**src/rtl/uart_frame_pkg.sv**
```systemverilog
// uart_frame_pkg: shared state encoding, error codes and header defaults for the UART frame controller.
package uart_frame_pkg;
  typedef enum logic [7:0] {
    S_IDLE     = 8'h01,
    S_HDR1     = 8'h02,
    S_LEN      = 8'h04,
    S_LO       = 8'h08,
    S_HI       = 8'h10,
    S_CHK      = 8'h20,
    S_START    = 8'h40,
    S_WAIT_FFT = 8'h80
  } state_t;
  localparam logic [1:0] ERR_NONE = 2'b00;
  localparam logic [1:0] ERR_LEN  = 2'b01;
  localparam logic [1:0] ERR_CHK  = 2'b10;
  localparam logic [1:0] ERR_TMO  = 2'b11;
  localparam logic [7:0] HDR0_DEF = 8'hAA;
  localparam logic [7:0] HDR1_DEF = 8'h55;
endpackage

```
**src/rtl/uart_gap_timer.sv**
```systemverilog
// uart_gap_timer: counts idle cycles between bytes and flags when the gap reaches TIMEOUT.
module uart_gap_timer #(
  parameter logic [31:0] TIMEOUT = 32'd52070
) (
  input  logic clk,
  input  logic rst_n,
  input  logic en,
  input  logic clr,
  output logic expire
);
  logic [31:0] cnt;
  always_ff @(posedge clk or negedge rst_n)
    if (!rst_n) cnt <= '0;
    else cnt <= (clr || !en) ? '0 : cnt + 32'd1;
  assign expire = en && cnt >= TIMEOUT;
endmodule

```
**src/rtl/uart_frame_ctrl.sv**
```systemverilog
// uart_frame_ctrl: turns the UART byte stream into checksummed 16-bit sample frames and
// hands each good frame to the FFT, holding off new frames until the FFT is done.
module uart_frame_ctrl
  import uart_frame_pkg::*;
#(
  parameter int          DATA_W      = 16,
  parameter int          ADDR_W      = 8,
  parameter int          MAX_SAMPLES = 256,
  parameter logic [7:0]  HDR0        = HDR0_DEF,
  parameter logic [7:0]  HDR1        = HDR1_DEF,
  parameter logic [31:0] TIMEOUT     = 32'd52070
) (
  input  logic              clk,
  input  logic              rst_n,
  input  logic [7:0]        rx_data,
  input  logic              rx_done,
  input  logic              fft_done,
  output logic              wr_en,
  output logic [ADDR_W-1:0] wr_addr,
  output logic [DATA_W-1:0] wr_data,
  output logic              fft_start,
  output logic [ADDR_W:0]   fft_len,
  output logic              busy,
  output logic              frame_err,
  output logic [1:0]        err_code,
  output logic              drop
);
  state_t state, state_nx;
  logic [ADDR_W:0] n, cnt, cnt_nx;
  logic [7:0] lo, acc;
  logic len_ok, chk_ok, tmo, gap_en;
  assign len_ok = int'(rx_data) + 1 <= MAX_SAMPLES;
  assign chk_ok = rx_data == acc;
  assign cnt_nx = cnt + 1'b1;
  uart_gap_timer #(.TIMEOUT(TIMEOUT)) u_gap (
    .clk(clk), .rst_n(rst_n), .en(gap_en), .clr(rx_done), .expire(tmo)
  );
  always_ff @(posedge clk or negedge rst_n)
    if (!rst_n) state <= S_IDLE;
    else state <= state_nx;
  always_comb begin
    state_nx  = state;
    gap_en    = state inside {S_HDR1, S_LEN, S_LO, S_HI, S_CHK};
    busy      = !(state inside {S_IDLE, S_HDR1});
    fft_start = state == S_START;
    if (rx_done)
      case (state)
        S_IDLE:  state_nx = rx_data == HDR0 ? S_HDR1 : S_IDLE;
        S_HDR1:  state_nx = rx_data == HDR1 ? S_LEN : rx_data == HDR0 ? S_HDR1 : S_IDLE;
        S_LEN:   state_nx = len_ok ? S_LO : S_IDLE;
        S_LO:    state_nx = S_HI;
        S_HI:    state_nx = cnt_nx == n ? S_CHK : S_LO;
        S_CHK:   state_nx = chk_ok ? S_START : S_IDLE;
        default: state_nx = state;
      endcase
    else if (tmo) state_nx = S_IDLE;
    if (state == S_START) state_nx = S_WAIT_FFT;
    if (state == S_WAIT_FFT && fft_done) state_nx = S_IDLE;
  end
  // Bytes landing while the FFT owns the buffer are discarded and reported via drop.
  always_ff @(posedge clk or negedge rst_n)
    if (!rst_n) begin
      wr_en     <= 1'b0;
      wr_addr   <= '0;
      wr_data   <= '0;
      fft_len   <= '0;
      frame_err <= 1'b0;
      err_code  <= ERR_NONE;
      drop      <= 1'b0;
      n         <= '0;
      cnt       <= '0;
      lo        <= '0;
      acc       <= '0;
    end else begin
      wr_en     <= rx_done && state == S_HI;
      frame_err <= 1'b0;
      drop      <= 1'b0;
      if (rx_done)
        case (state)
          S_LEN:
            if (len_ok) begin
              n        <= (ADDR_W+1)'({1'b0, rx_data} + 9'd1);
              cnt      <= '0;
              acc      <= rx_data;
              err_code <= ERR_NONE;
            end else begin
              frame_err <= 1'b1;
              err_code  <= ERR_LEN;
            end
          S_LO: begin
            lo  <= rx_data;
            acc <= acc ^ rx_data;
          end
          S_HI: begin
            wr_addr <= cnt[ADDR_W-1:0];
            wr_data <= DATA_W'({rx_data, lo});
            cnt     <= cnt_nx;
            acc     <= acc ^ rx_data;
          end
          S_CHK:
            if (chk_ok) fft_len <= n;
            else begin
              frame_err <= 1'b1;
              err_code  <= ERR_CHK;
            end
          S_START, S_WAIT_FFT: drop <= 1'b1;
          default: ;
        endcase
      else if (tmo) begin
        frame_err <= 1'b1;
        err_code  <= ERR_TMO;
      end
    end
endmodule
```
**config.mk**
```make
export PLATFORM = asap7
export DESIGN_NAME = uart_frame_ctrl
export DESIGN_NICKNAME = d
export VERILOG_FILES = /design/src/rtl/uart_frame_pkg.sv /design/src/rtl/uart_gap_timer.sv /design/src/rtl/uart_frame_ctrl.sv
export SDC_FILE = /design/constraint.sdc
export NUM_CORES = 1
export LEC_CHECK = 0
export CAP_MARGIN = 20
export CORE_UTILIZATION = 30
export CORNER = BC
export DETAILED_ROUTE_END_ITERATION = 6
export DONT_BUFFER_PORTS = 1
export PLACE_DENSITY = 0.48
export SYNTH_ARGS = -nofsm -noshare
export SYNTH_HDL_FRONTEND = slang
export SYNTH_SLANG_ARGS = --single-unit
```
**constraint.sdc**
```tcl
# times in ps, capacitances in fF
create_clock -name clk -period 340 [get_ports clk]
set_input_delay 34 -clock clk [delete_from_list [all_inputs] [get_ports clk]]
set_output_delay 34 -clock clk [all_outputs]
set_load 3 [all_outputs]
```
# Yosys cells after proc, flatten, opt, wreduce, memory -nomap -nowiden
# Cells that the tools add are included.
dict set report word_totals {
  input_bits 12
  register_bits 112
  word_cells 85
}
dict set report op_classes {
  add_sub_neg 4
  order_cmp 2
  bitwise_logic 1
  n_eq_ne 16
  n_reduce_logical 22
  mux 27
}
# op n
set op_table {}
lappend op_table {{8-bit case mux with 6 select lines} 1}
lappend op_table {{8-bit 2-to-1 mux} 5}
lappend op_table {{32-bit by 1-bit adder with 32-bit output, second input constant} 1}
lappend op_table {{32-bit by 16-bit greater-or-equal comparator with 1-bit output, second input constant} 1}
lappend op_table {{32-bit 2-to-1 mux} 1}
lappend op_table {{8-bit by 1-bit adder with 9-bit output, second input constant} 2}
lappend op_table {{9-bit case mux with 2 select lines} 1}
lappend op_table {{8-bit by 7-bit equality test with 1-bit output, second input constant} 2}
lappend op_table {{8-bit equality test, second input constant} 2}
lappend op_table {{8-bit case mux with 2 select lines} 1}
lappend op_table {{3-bit AND reduction} 5}
lappend op_table {{9-bit by 1-bit adder with 9-bit output, second input constant} 1}
lappend op_table {{9-bit equality test} 1}
lappend op_table {{9-bit less-or-equal comparator, second input constant} 1}
lappend op_table {{9-bit 2-to-1 mux} 1}
lappend op_table {{9-bit by 1-bit != test with 1-bit output, second input constant} 1}
lappend op_table {{8-bit by 1-bit equality test with 1-bit output, second input constant} 1}
lappend op_table {{8-bit by 2-bit equality test with 1-bit output, second input constant} 1}
lappend op_table {{8-bit by 3-bit equality test with 1-bit output, second input constant} 1}
lappend op_table {{8-bit by 4-bit equality test with 1-bit output, second input constant} 1}
lappend op_table {{8-bit by 5-bit equality test with 1-bit output, second input constant} 1}
lappend op_table {{8-bit by 6-bit equality test with 1-bit output, second input constant} 1}
lappend op_table {{8-bit equality test} 1}
lappend op_table {{2-bit 2-to-1 mux} 4}
lappend op_table {{19 further kinds} 34}

# Depth between registers and ports, before layout
# Gate-level depths: netlist (run 1).
dict set report depth {
  word_depth 7
  mapped_depth 9
  mapped_depth_nobuf 7
}

# Modules after synthesis
# Synthesis (run 1) repeated with hierarchy kept, for this count alone.
dict set report hier_totals {
  hier_cells 616
  hier_area_um2 90.454
}
# mod n_inst cells_each area_per_inst_um2 seq_area_each_um2
set modules_own_cells {}
lappend modules_own_cells {uart_frame_ctrl 1 462 66.252 30.326}
lappend modules_own_cells {uart_gap_timer 1 154 24.203 12.131}

# Least setup slack after synthesis (run 1)
# Ideal clock, no wire load.
dict set report synth_path {
  kind {register to register}
  start {register u_gap.cnt[1]}
  end {register u_gap.cnt[28]}
  arrival_ps 244.4
  path_buffers 1
  path_slack_ps 81.0
  setup_ps 14.6
  period_less_slack_ps 259.0
  path_stages_with_launch 8
  cell_sequence {DFFASRHQNx1 > OR5x2 > OR3x2 > OR5x1 > BUFx3 > OR3x1 > XOR2x2 > AND2x2}
}
dict set report synth_between {
  elab_chain_len 2
}
# item line
set synth_lines {}
lappend synth_lines {{start: declaration} uart_gap_timer.sv:11} ;# logic [31:0] cnt;
lappend synth_lines {{start signal: assignment} uart_gap_timer.sv:14} ;# else cnt <= (clr || !en) ? '0 : cnt + 32'd1;
lappend synth_lines {{32-bit by 1-bit adder with 32-bit output} uart_gap_timer.sv:14}
lappend synth_lines {{32-bit 2-to-1 mux} uart_gap_timer.sv:14}
# Every way passes these cells.
# A chain may end at the register's enable or synchronous reset.

# Worst setup path in the final report (run 1)
dict set report layout_path {
  start {register state[3]}
  end {register acc[0]}
}
dict set report layout_between {
  elab_chain_len 4
}
# item line
set layout_lines {}
lappend layout_lines {{start: declaration} uart_frame_ctrl.sv:28} ;# state_t state, state_nx;
lappend layout_lines {{start signal: assignment} uart_frame_ctrl.sv:40} ;# else state <= state_nx;
lappend layout_lines {{8-bit by 4-bit equality test with 1-bit output or 8-bit by 5-bit equality test with 1-bit output (tied branches)} uart_frame_ctrl.sv:79} ;# case (state)
lappend layout_lines {{2-bit OR reduction (no source line)} --}
lappend layout_lines {{2-bit nonzero test (no source line)} --}
lappend layout_lines {{3-bit AND reduction (no source line)} --}
lappend layout_lines {{end signal: assignment} uart_frame_ctrl.sv:84} ;# acc <= rx_data;
lappend layout_lines {{end signal: assignment} uart_frame_ctrl.sv:92} ;# acc <= acc ^ rx_data;
lappend layout_lines {{end signal: assignment} uart_frame_ctrl.sv:98} ;# acc <= acc ^ rx_data;
lappend layout_lines {{end: declaration} uart_frame_ctrl.sv:30} ;# logic [7:0] lo, acc;
# Several ways; a longest one is shown, not always the timed one.

==> impl_results.md, run 1 <==
- Status: completed
- Worst setup EP type: flop
- Total gr overflow: 0
- Slew Viols, Final: 0
- Clock Power Share: 45.9%
- GRT Max-Usage Layer: M2
- Num rows: 62
- Worst R2R End: acc[0]$_DFFE_PN0P_
- Buffers on Ports: 0
- Clk buf depth: 2
- Cell chain of the critical path: AND4x2 -> AND5x2 -> NAND2x2 -> INVx2 -> OR3x1 -> OA211x2 -> OR3x1
- Core footprint: 285 um2
- Most frequent cells in the layout: DFFASRHQNx1 (112), TIEHIx1 (112), INVx1 (75)
- Pwr Density: 6670 nW/um2
- H-Tree Depth: 3
- Sw frac: 33.1%
- Critical Path Start Type: flop
- Actual slew at the worst max-slew pin: 255 ps
- Hold Crit Class: in2async
- Crit-path slowest cell: DFFASRHQNx1
- Wire per inst: 2.19 um
- Post-route cell area: 97.5 um2
- Most used flip-flop cell after synthesis: DFFASRHQNx1
- Synth Warn #: 1
- Die height: 19.1 um
- Layout filler cell count: 1389
- Arr. time, crit path: 351 ps
- Inserted Clock Buffers: 9
- Num Clock Sinks: 112
- Largest net degree at the start of global routing: 113
- Final setup viols: 0
- Mapped Area: 87.3 um2
- Area leader, netlist: DFFASRHQNx1
- First-pass GRT wire length: 2.83 mm
- Tcrit/Tclk final: 87.8%
- Power consumption: 0.000650 W
- DR vias/cell: 6.75
- Final #Nets: 722
- I/O pin cnt: 52
- 1st-iter DRT viols: 155
- DIE WIDTH: 19.1 um
- Clock Tree Root: BUFx4
- Vias in the first global route: 5173
- Sequential share of power: 47.2%
- Vias: 5663
- Crit path max-delay family: simple AND/OR/NAND/NOR gates
- Number of remaining DRC errors: 0
- Pint: 0.000434 W
- Largest stage delay, worst path: 61 ps
- Post-synth top area share: 48.6%
- Final hold vios: 0
- Share of cells above drive strength 1: 21.5%
- Max cap viols: 0
- R2R Setup Slk: 42 ps
- R2r worst-path depth: 7
- CP Max Fanout: 17
- Peak Freq: 3350 MHz
- FFs w/ async S/R, synth: 100%
- M3 GRT Util: 12.5%
- Bufs and invs on worst path: 1
- Ant. Diodes: 0
- Combinational Power Share: 6.9%
- Clock Skews: 5.21 ps
- Cell variety after synth: 42
- Initial Util: 30.7%
- Crit path required time: 392 ps
- Final Wtd Congestion: 0.531
- Synthesized flop and latch total: 112
- Syn Area/Cell: 0.146 um2
- Clk slew on worst S/H paths: 25 ps
- Top cells by area, synth: DFFASRHQNx1 (49%), NAND2x1 (5.3%), OA21x2 (4.9%), AND3x1 (4.7%), XOR2x2 (4.2%)
- Die area: 363 um2
- RSZ-0062 raised after global routing: false
- Post-DRT Antenna Nets: 0
- Synth Instances: 598
- Global Route M2 Usage: 14.8%
- Setup TNS: 0 ps
- Initial DRT Pass Iterations: 4
- Minimum clock period: 298 ps
- Post-DP HPWL: 1.21 mm
- Static leakage: 50.6 nW
- DRT Wirelength: 1.84 mm
- Hold slack: 2.02 ps
- Rel. slew slack: 20.2%
- Reg2reg start: state[3]$_DFFE_PN0P_
- Register area share after synthesis: 48.6%
- Worst VDD drop: 2.09 mV
- Area growth, synth to finish: 11.6%
- Most common cell on crit path: OR3x1
- Skew-Pair Late Insertion Delay: 53 ps
- Placed instance area: 93.6 um2
- Setup CP Type: reg2reg
- CTS tree: done
- M4 Track Usage GR: 1.31%
- GRT Util Overall: 6.23%
- Switching pwr: 0.000215 W
-- metal layers --
layer	routed length [um]	up-vias
M1	-	2130
M2	766	3224
M3	896	254
M4	111	55
M5	66	0
M6	0	0
M7	0	-
-- synthesized netlist by cell type, types with 13 or more instances --
master / instances
OA21x2: 42
AO21x1: 32
OR4x1: 13
OAI21x1: 13
BUFx2: 28
INVx1: 75
AND3x1: 47
NOR2x1: 24
OR3x1: 34
DFFASRHQNx1: 112
NAND2x1: 53
AND4x1: 13
XOR2x2: 23
-- state kept, by name (all words and copies together), names as in the netlist, 9 cells and up --
name and count:
fft_len 9, wr_data 16, n 9, u_gap.cnt 32, cnt 9
-- cells by family after synthesis --
logic type             after synthesis  share of synthesized area (%)
AO/OA/AOI/OAI                      121                           15.1
XOR/XNOR                            28                           5.14
buffers and inverters              108                           6.59
flip-flops                         112                           48.6
other                                1                         0.0501
AND/OR/NAND/NOR                    228                           24.5
-- final cells by class --
class	instances	area (um2)	area share (%)
flip-flops and latches	112	42.5	43.6
well taps	124	3.62	3.71
inverters	76	3.34	3.43
clock buffers	11	1.39	1.42
tie cells	112	4.90	5.03
multi-input cells	377	39.1	40.1
clock inverters	5	0.933	0.958
repair buffers	22	1.75	1.80
-- per-stage QoR --
stage          util [%]  worst slack (ps)  instances
2_1_floorplan         -              81.0        709
3_3_place_gp       32.9              48.3        804
3_5_place_dp       32.9              43.7        804
4_1_cts            34.2              42.6        839
5_1_grt            34.2              32.2        839
6_report           34.2              41.5        839
-- worst max-delay path by stage --
stage	start	end	cells past startpoint
final	state[3]$_DFFE_PN0P_	acc[0]$_DFFE_PN0P_	7
after global routing	state[3]$_DFFE_PN0P_	acc[3]$_DFFE_PN0P_	7
after CTS	state[3]$_DFFE_PN0P_	acc[0]$_DFFE_PN0P_	7
after detailed placement	state[3]$_DFFE_PN0P_	acc[0]$_DFFE_PN0P_	7
after global placement	state[3]$_DFFE_PN0P_	acc[3]$_DFFE_PN0P_	7
after floorplan	u_gap.cnt[1]$_DFF_PN0_	u_gap.cnt[28]$_DFF_PN0_	7
-- repair_timing --
item                       in CTS  in global routing
setup endpoints to repair       0                  0
hold endpoints to repair      153                  0
setup buffers                   0                  0
hold buffers                   19                  0
-- power by group through the flow --
| stage | Clock [W] | Combinational [W] | Sequential (W) |
|---|---|---|---|
| after CTS | 0.000304 | 0.0000451 | 0.000306 |
| after global placement | 0 | 0.0000259 | 0.000317 |
| after detailed placement | 0 | 0.0000259 | 0.000317 |
| after global routing | 0.000318 | 0.0000485 | 0.000307 |
| final | 0.000298 | 0.0000448 | 0.000307 |
| after floorplan | 0 | 0.0000334 | 0.000317 |
(Power assumes the default switching activity.)
==> inputs of run 2 (changes only) <==
--- a/config.mk
+++ b/config.mk
@@ -5,7 +5,6 @@
 export SDC_FILE = /design/constraint.sdc
 export NUM_CORES = 1
 export LEC_CHECK = 0
-export CAP_MARGIN = 20
 export CORE_UTILIZATION = 30
 export CORNER = BC
 export DETAILED_ROUTE_END_ITERATION = 6
==> constraint.sdc (replaced) <==
# times in ps, capacitances in fF
create_clock -name clk -period 300 [get_ports clk]
set_input_delay 30 -clock clk [delete_from_list [all_inputs] [get_ports clk]]
set_output_delay 30 -clock clk [all_outputs]
set_load 3 [all_outputs]
==> run 2 against run 1 <==
Effect of this change:
- clock skew rose by 0.36 ps
- sequential share of layout area fell by 0.23 points
- clock-buffer cell count did not move
- first-iteration DRC count fell by 5.8%
- hold slack improved by 0.93 ps
- final cell count rose by 1.4%
- non-clock buffer count rose by 12
- largest power group unchanged
==> impl_results.md, run 2 (same netlist as run 1, synthesis figures left out) <==
- Biggest regs: u_gap.cnt (32), wr_data (16)
- Clk slew on worst S/H paths: 25 ps
- Sequential cell area: 42.5 um2
- Slew Viols, Final: 0
- Final Wtd Congestion: 0.550
- Finished Layout Cells: 851
- Max reg flops: 32
- Buffers on Ports: 0
- First-pass GRT wire length: 2.91 mm
- Wire per inst: 2.19 um
- Layout filler cell count: 1357
- DIE WIDTH: 19.1 um
- Num Clock Sinks: 112
- Post-CTS Setup Repair Bufs: 0
- 1st-iter DRT viols: 146
- H-Tree Depth: 3
- Number of remaining DRC errors: 0
- Minimum clock period: 278 ps
- Multi-input gate area: 39.1 um2
- Vias: 5879
- Post-DP HPWL: 1.22 mm
- Clock Skews: 5.57 ps
- Post-DRT Antenna Nets: 0
- Pwr Density: 7160 nW/um2
- Status: completed
- Static leakage: 51.6 nW
- RSZ-0062 raised after global routing: false
- CTS tree: done
- Worst VDD drop: 2.28 mV
- Setup CP Type: reg2reg
- Setup TNS: 0 ps
- Final hold vios: 0
- WL M3: 936 um
- Largest net degree at the start of global routing: 113
- I/O pin cnt: 52
- GRT Util Overall: 6.34%
- Critical Path Start Type: flop
- Peak Freq: 3600 MHz
- Die height: 19.1 um
- Inserted Clock Buffers: 9
- Most frequent cells in the layout: DFFASRHQNx1 (112), TIEHIx1 (112), INVx1 (75)
- Hold Crit Class: in2reg
- Worst setup EP type: flop
- Tcrit/Tclk final: 92.6%
- WL M4: 114 um
- CP Max Fanout: 7
- Skew-Pair Late Insertion Delay: 53 ps
- Actual slew at the worst max-slew pin: 209 ps
- Core footprint: 285 um2
- Max cap viols: 0
- Arr. time, crit path: 316 ps
- DR vias/cell: 6.91
- Num rows: 62
- DRT Wirelength: 1.87 mm
- Clock Tree Root: BUFx4
- Share of cells above drive strength 1: 22.8%
- Vias in the first global route: 5322
- Final setup viols: 0
- Hold Path Cell Cnt: 3
- Final #Nets: 734
- M2 wire length: 745 um
- Most flops, register: u_gap.cnt
- Ant. Diodes: 0
- Die area: 363 um2
- Initial Util: 30.7%
- Crit path required time: 338 ps
- Initial DRT Pass Iterations: 4
- Post-placement cell count: 812
- Total gr overflow: 0
- Rel. slew slack: 34.6%
- Area growth, synth to finish: 12.2%
- R2r worst-path depth: 6
- Clk buf depth: 2
run 2: cell count changes in the layout (fill, tap and decap cells not counted), moves of 2 or more:
cell,before,now
BUFx12,2,0
INVx3,0,2
BUFx3,3,11
BUFx2,18,23
run 2: per-stage QoR:
stage / setup WS, ps / total power, W / hold WS (ps) / cell area, um2 / utilization, %
CTS: 24.8 / 0.000708 / 1.17 / 97.9 / 34.4
detailed placement: 27.7 / 0.000389 / 21.0 / 94.3 / 33.1
finish: 22.3 / 0.000701 / 2.95 / 98.0 / 34.4
global placement: 30.8 / 0.000388 / 21.0 / 94.3 / 33.1
global route: 20.1 / 0.000727 / 1.02 / 98.0 / 34.4
floorplan: 41.0 / 0.000397 / 4.21 / 92.2 / -
run 2: layout make-up:
type                    count  area share, %
flip-flops and latches    112           43.3
multi-input cells         377           39.9
tie cells                 112           5.00
well taps                 124           3.69
inverters                  76           3.41
repair buffers             34           2.80
clock buffers              11           1.19
clock inverters             5          0.685
run 2: power breakdown:
part           switching (W)  leakage [nW]  internal [W]
Clock               0.000198          1.24      0.000104
Sequential       0.000000170          12.0      0.000347
Combinational      0.0000383          38.3     0.0000134
run 2: critical path: stages, from the launching register on:
cell and delay, ps:
DFFASRHQNx1 58, OR5x2 49, OR3x2 36, OR5x1 52
OR3x1 29, XOR2x2 26, AND2x2 14
run 2: what timing repair did:
| item | in CTS | in global routing |
|---|---|---|
| hold endpoints to repair | 157 | 5 |
| setup endpoints to repair | 0 | 0 |
| hold buffers | 22 | 1 |
run 2: path summary, 6_finish.rpt:
kind / start / end / slack [ps]
setup / recovery: u_gap.cnt[0]$_DFF_PN0_ / u_gap.cnt[28]$_DFF_PN0_ / 22
setup reg to reg: u_gap.cnt[0]$_DFF_PN0_ / u_gap.cnt[28]$_DFF_PN0_ / 22
min in group asynchronous: rst_n / u_gap.cnt[18]$_DFF_PN0_ / 6
hold reg to reg: wr_addr[6]$_DFFE_PN0P_ / wr_addr[6]$_DFFE_PN0P_ / 40
hold / removal: rx_data[2] / wr_data[10]$_DFFE_PN0P_ / 3
max in group asynchronous: rst_n / state[0]$_DFFE_PN1P_ / 216
run 2: per-layer routing:
metal / vias to the layer above / part of all wire, % / GRT usage, %
M7: - / 0 / 0
M6: 0 / 0 / 0
M5: 0 / 3.7 / 1.97
M4: 55 / 6.1 / 1.49
M3: 275 / 50 / 12.9
M2: 3395 / 40 / 14.6
M1: 2154 / - / -
==> inputs of run 3 (changes only) <==
--- a/config.mk
+++ b/config.mk
@@ -9,6 +9,7 @@
 export CORNER = BC
 export DETAILED_ROUTE_END_ITERATION = 6
 export DONT_BUFFER_PORTS = 1
+export HOLD_SLACK_MARGIN = 10.0
 export PLACE_DENSITY = 0.48
 export SYNTH_ARGS = -nofsm -noshare
 export SYNTH_HDL_FRONTEND = slang
==> run 3 against run 2 <==
Effect of this change:
- sequential share of layout area decreased by 0.32 points
- register-to-register slack about the same
- global-route usage about the same
- first-iteration DRC count decreased by 3.4%
- highest routed layer unchanged
- critical endpoint unchanged
- worst setup slack improved by 0.35 ps
- critical path depth unchanged
==> impl_results.md, run 3 (same netlist as run 1, synthesis figures left out) <==
- Inserted Clock Buffers: 9
- M2 wire length: 752 um
- Top layer used by detailed routing: M5
- Hold Crit Class: in2reg
- Tcrit/Tclk final: 92.5%
- Actual slew at the worst max-slew pin: 223 ps
- Most flops, register: u_gap.cnt
- Initial Util: 30.7%
- Setup CP Type: reg2reg
- Power consumption: 0.000705 W
- Max reg flops: 32
- Num rows: 62
- GRT Util Overall: 6.35%
- Worst VDD drop: 2.30 mV
- Final Wtd Congestion: 0.550
- Pwr Density: 7150 nW/um2
- DRT Wirelength: 1.86 mm
- Area growth, synth to finish: 13.0%
- Ant. Diodes: 0
- DIE WIDTH: 19.1 um
- Largest stage delay, worst path: 57 ps
- Setup TNS: 0 ps
- WL M4: 117 um
- Num Clock Sinks: 112
- Clk slew on worst S/H paths: 25 ps
- Clock Skews: 5.65 ps
- Layout filler cell count: 1363
- 1st-iter DRT viols: 141
- Sequential cell area: 42.5 um2
- Static leakage: 52.0 nW
- Placed instance area: 94.3 um2
- Clk buf depth: 2
- Total gr overflow: 0
- Peak Freq: 3610 MHz
- Post-DP HPWL: 1.22 mm
- CTS Hold Bufs: 32
- Status: completed
- Die area: 363 um2
- DR vias/cell: 6.88
- Slew Viols, Final: 0
- Max cap viols: 0
- Crit-path slowest cell: DFFASRHQNx1
- Vias: 5920
- Arr. time, crit path: 316 ps
- Post-CTS Setup Repair Bufs: 0
- Initial DRT Pass Iterations: 4
- Clock Tree Root: BUFx4
- Minimum clock period: 277 ps
- Core footprint: 285 um2
- Crit path max-delay family: simple AND/OR/NAND/NOR gates
- Buffers on Ports: 0
- CP Max Fanout: 7
- Critical Path Start Type: flop
- R2R Setup Slk: 23 ps
- Share of cells above drive strength 1: 23.9%
- Post-DRT Antenna Nets: 0
- CTS tree: done
- Die height: 19.1 um
- Vias in the first global route: 5369
- Bufs and invs on worst path: 0
- Final hold vios: 0
- WL M3: 919 um
- Post-route cell area: 98.7 um2
- Skew-Pair Late Insertion Delay: 53 ps
- Number of remaining DRC errors: 0
- Worst setup EP type: flop
- Crit path required time: 338 ps
- Final setup viols: 0
- Multi-input gate area: 39.1 um2
- H-Tree Depth: 3
- First-pass GRT wire length: 2.92 mm
- RSZ-0062 raised after global routing: false
- Most frequent cells in the layout: DFFASRHQNx1 (112), TIEHIx1 (112), INVx1 (75)
- Rel. slew slack: 30.3%
- Wire per inst: 2.16 um
- Hold slack: 13.5 ps
- Cell chain of the critical path: OR5x2 -> OR3x2 -> OR5x1 -> OR3x1 -> XOR2x2 -> AND2x2
- Final #Nets: 744
- Biggest regs: u_gap.cnt (32), wr_data (16)
- Largest net degree at the start of global routing: 85
- I/O pin cnt: 52
-- run 3: layout make-up --
| type | instances | area share (%) |
|---|---|---|
| clock buffer | 11 | 1.18 |
| clock inverter | 5 | 0.680 |
| tie | 112 | 4.96 |
| multi-input combinational | 377 | 39.6 |
| sequential | 112 | 43.0 |
| timing repair buffer | 44 | 3.52 |
| tap | 124 | 3.66 |
| inverter | 76 | 3.38 |
-- run 3: metal layers --
metal  global-route usage (%)  vias to the layer above
M2                       15.0                     3414
M4                       1.45                       55
M3                       12.7                      277
M7                          0                        -
M6                          0                        0
M5                       1.93                        0
M1                          -                     2174
-- run 3: power by group --
part | total (W) | switching, W | leakage [nW] | internal [W]
Sequential | 0.000347 | 0.000000170 | 12.0 | 0.000347
Combinational | 0.0000562 | 0.0000408 | 38.8 | 0.0000154
Clock | 0.000302 | 0.000197 | 1.24 | 0.000104
Total | 0.000705 | 0.000238 | 52.0 | 0.000467
-- run 3: worst paths after layout --
check                                  startpoint                      end  cells past startpoint
max reg2reg                u_gap.cnt[0]$_DFF_PN0_  u_gap.cnt[28]$_DFF_PN0_                      6
min in group asynchronous                   rst_n  u_gap.cnt[30]$_DFF_PN0_                      4
min                                      fft_done     state[5]$_DFFE_PN0P_                      4
min reg2reg                wr_addr[6]$_DFFE_PN0P_   wr_addr[6]$_DFFE_PN0P_                      1
max in group asynchronous                   rst_n  u_gap.cnt[10]$_DFF_PN0_                      5
max                        u_gap.cnt[0]$_DFF_PN0_  u_gap.cnt[28]$_DFF_PN0_                      6
-- run 3: tightest hold or removal path: stages --
cell and delay, ps:
BUFx2 11, AO21x1 18, OR3x1 15, OAI22x1 6
-- run 3: metrics by stage --
| step | util [%] | setup WS, ps | instances |
|---|---|---|---|
| floorplan | - | 41.0 | 709 |
| global placement | 33.1 | 30.8 | 812 |
| detailed placement | 33.1 | 27.7 | 812 |
| CTS | 34.6 | 24.8 | 860 |
| global route | 34.7 | 20.1 | 861 |
| finish | 34.7 | 22.6 | 861 |
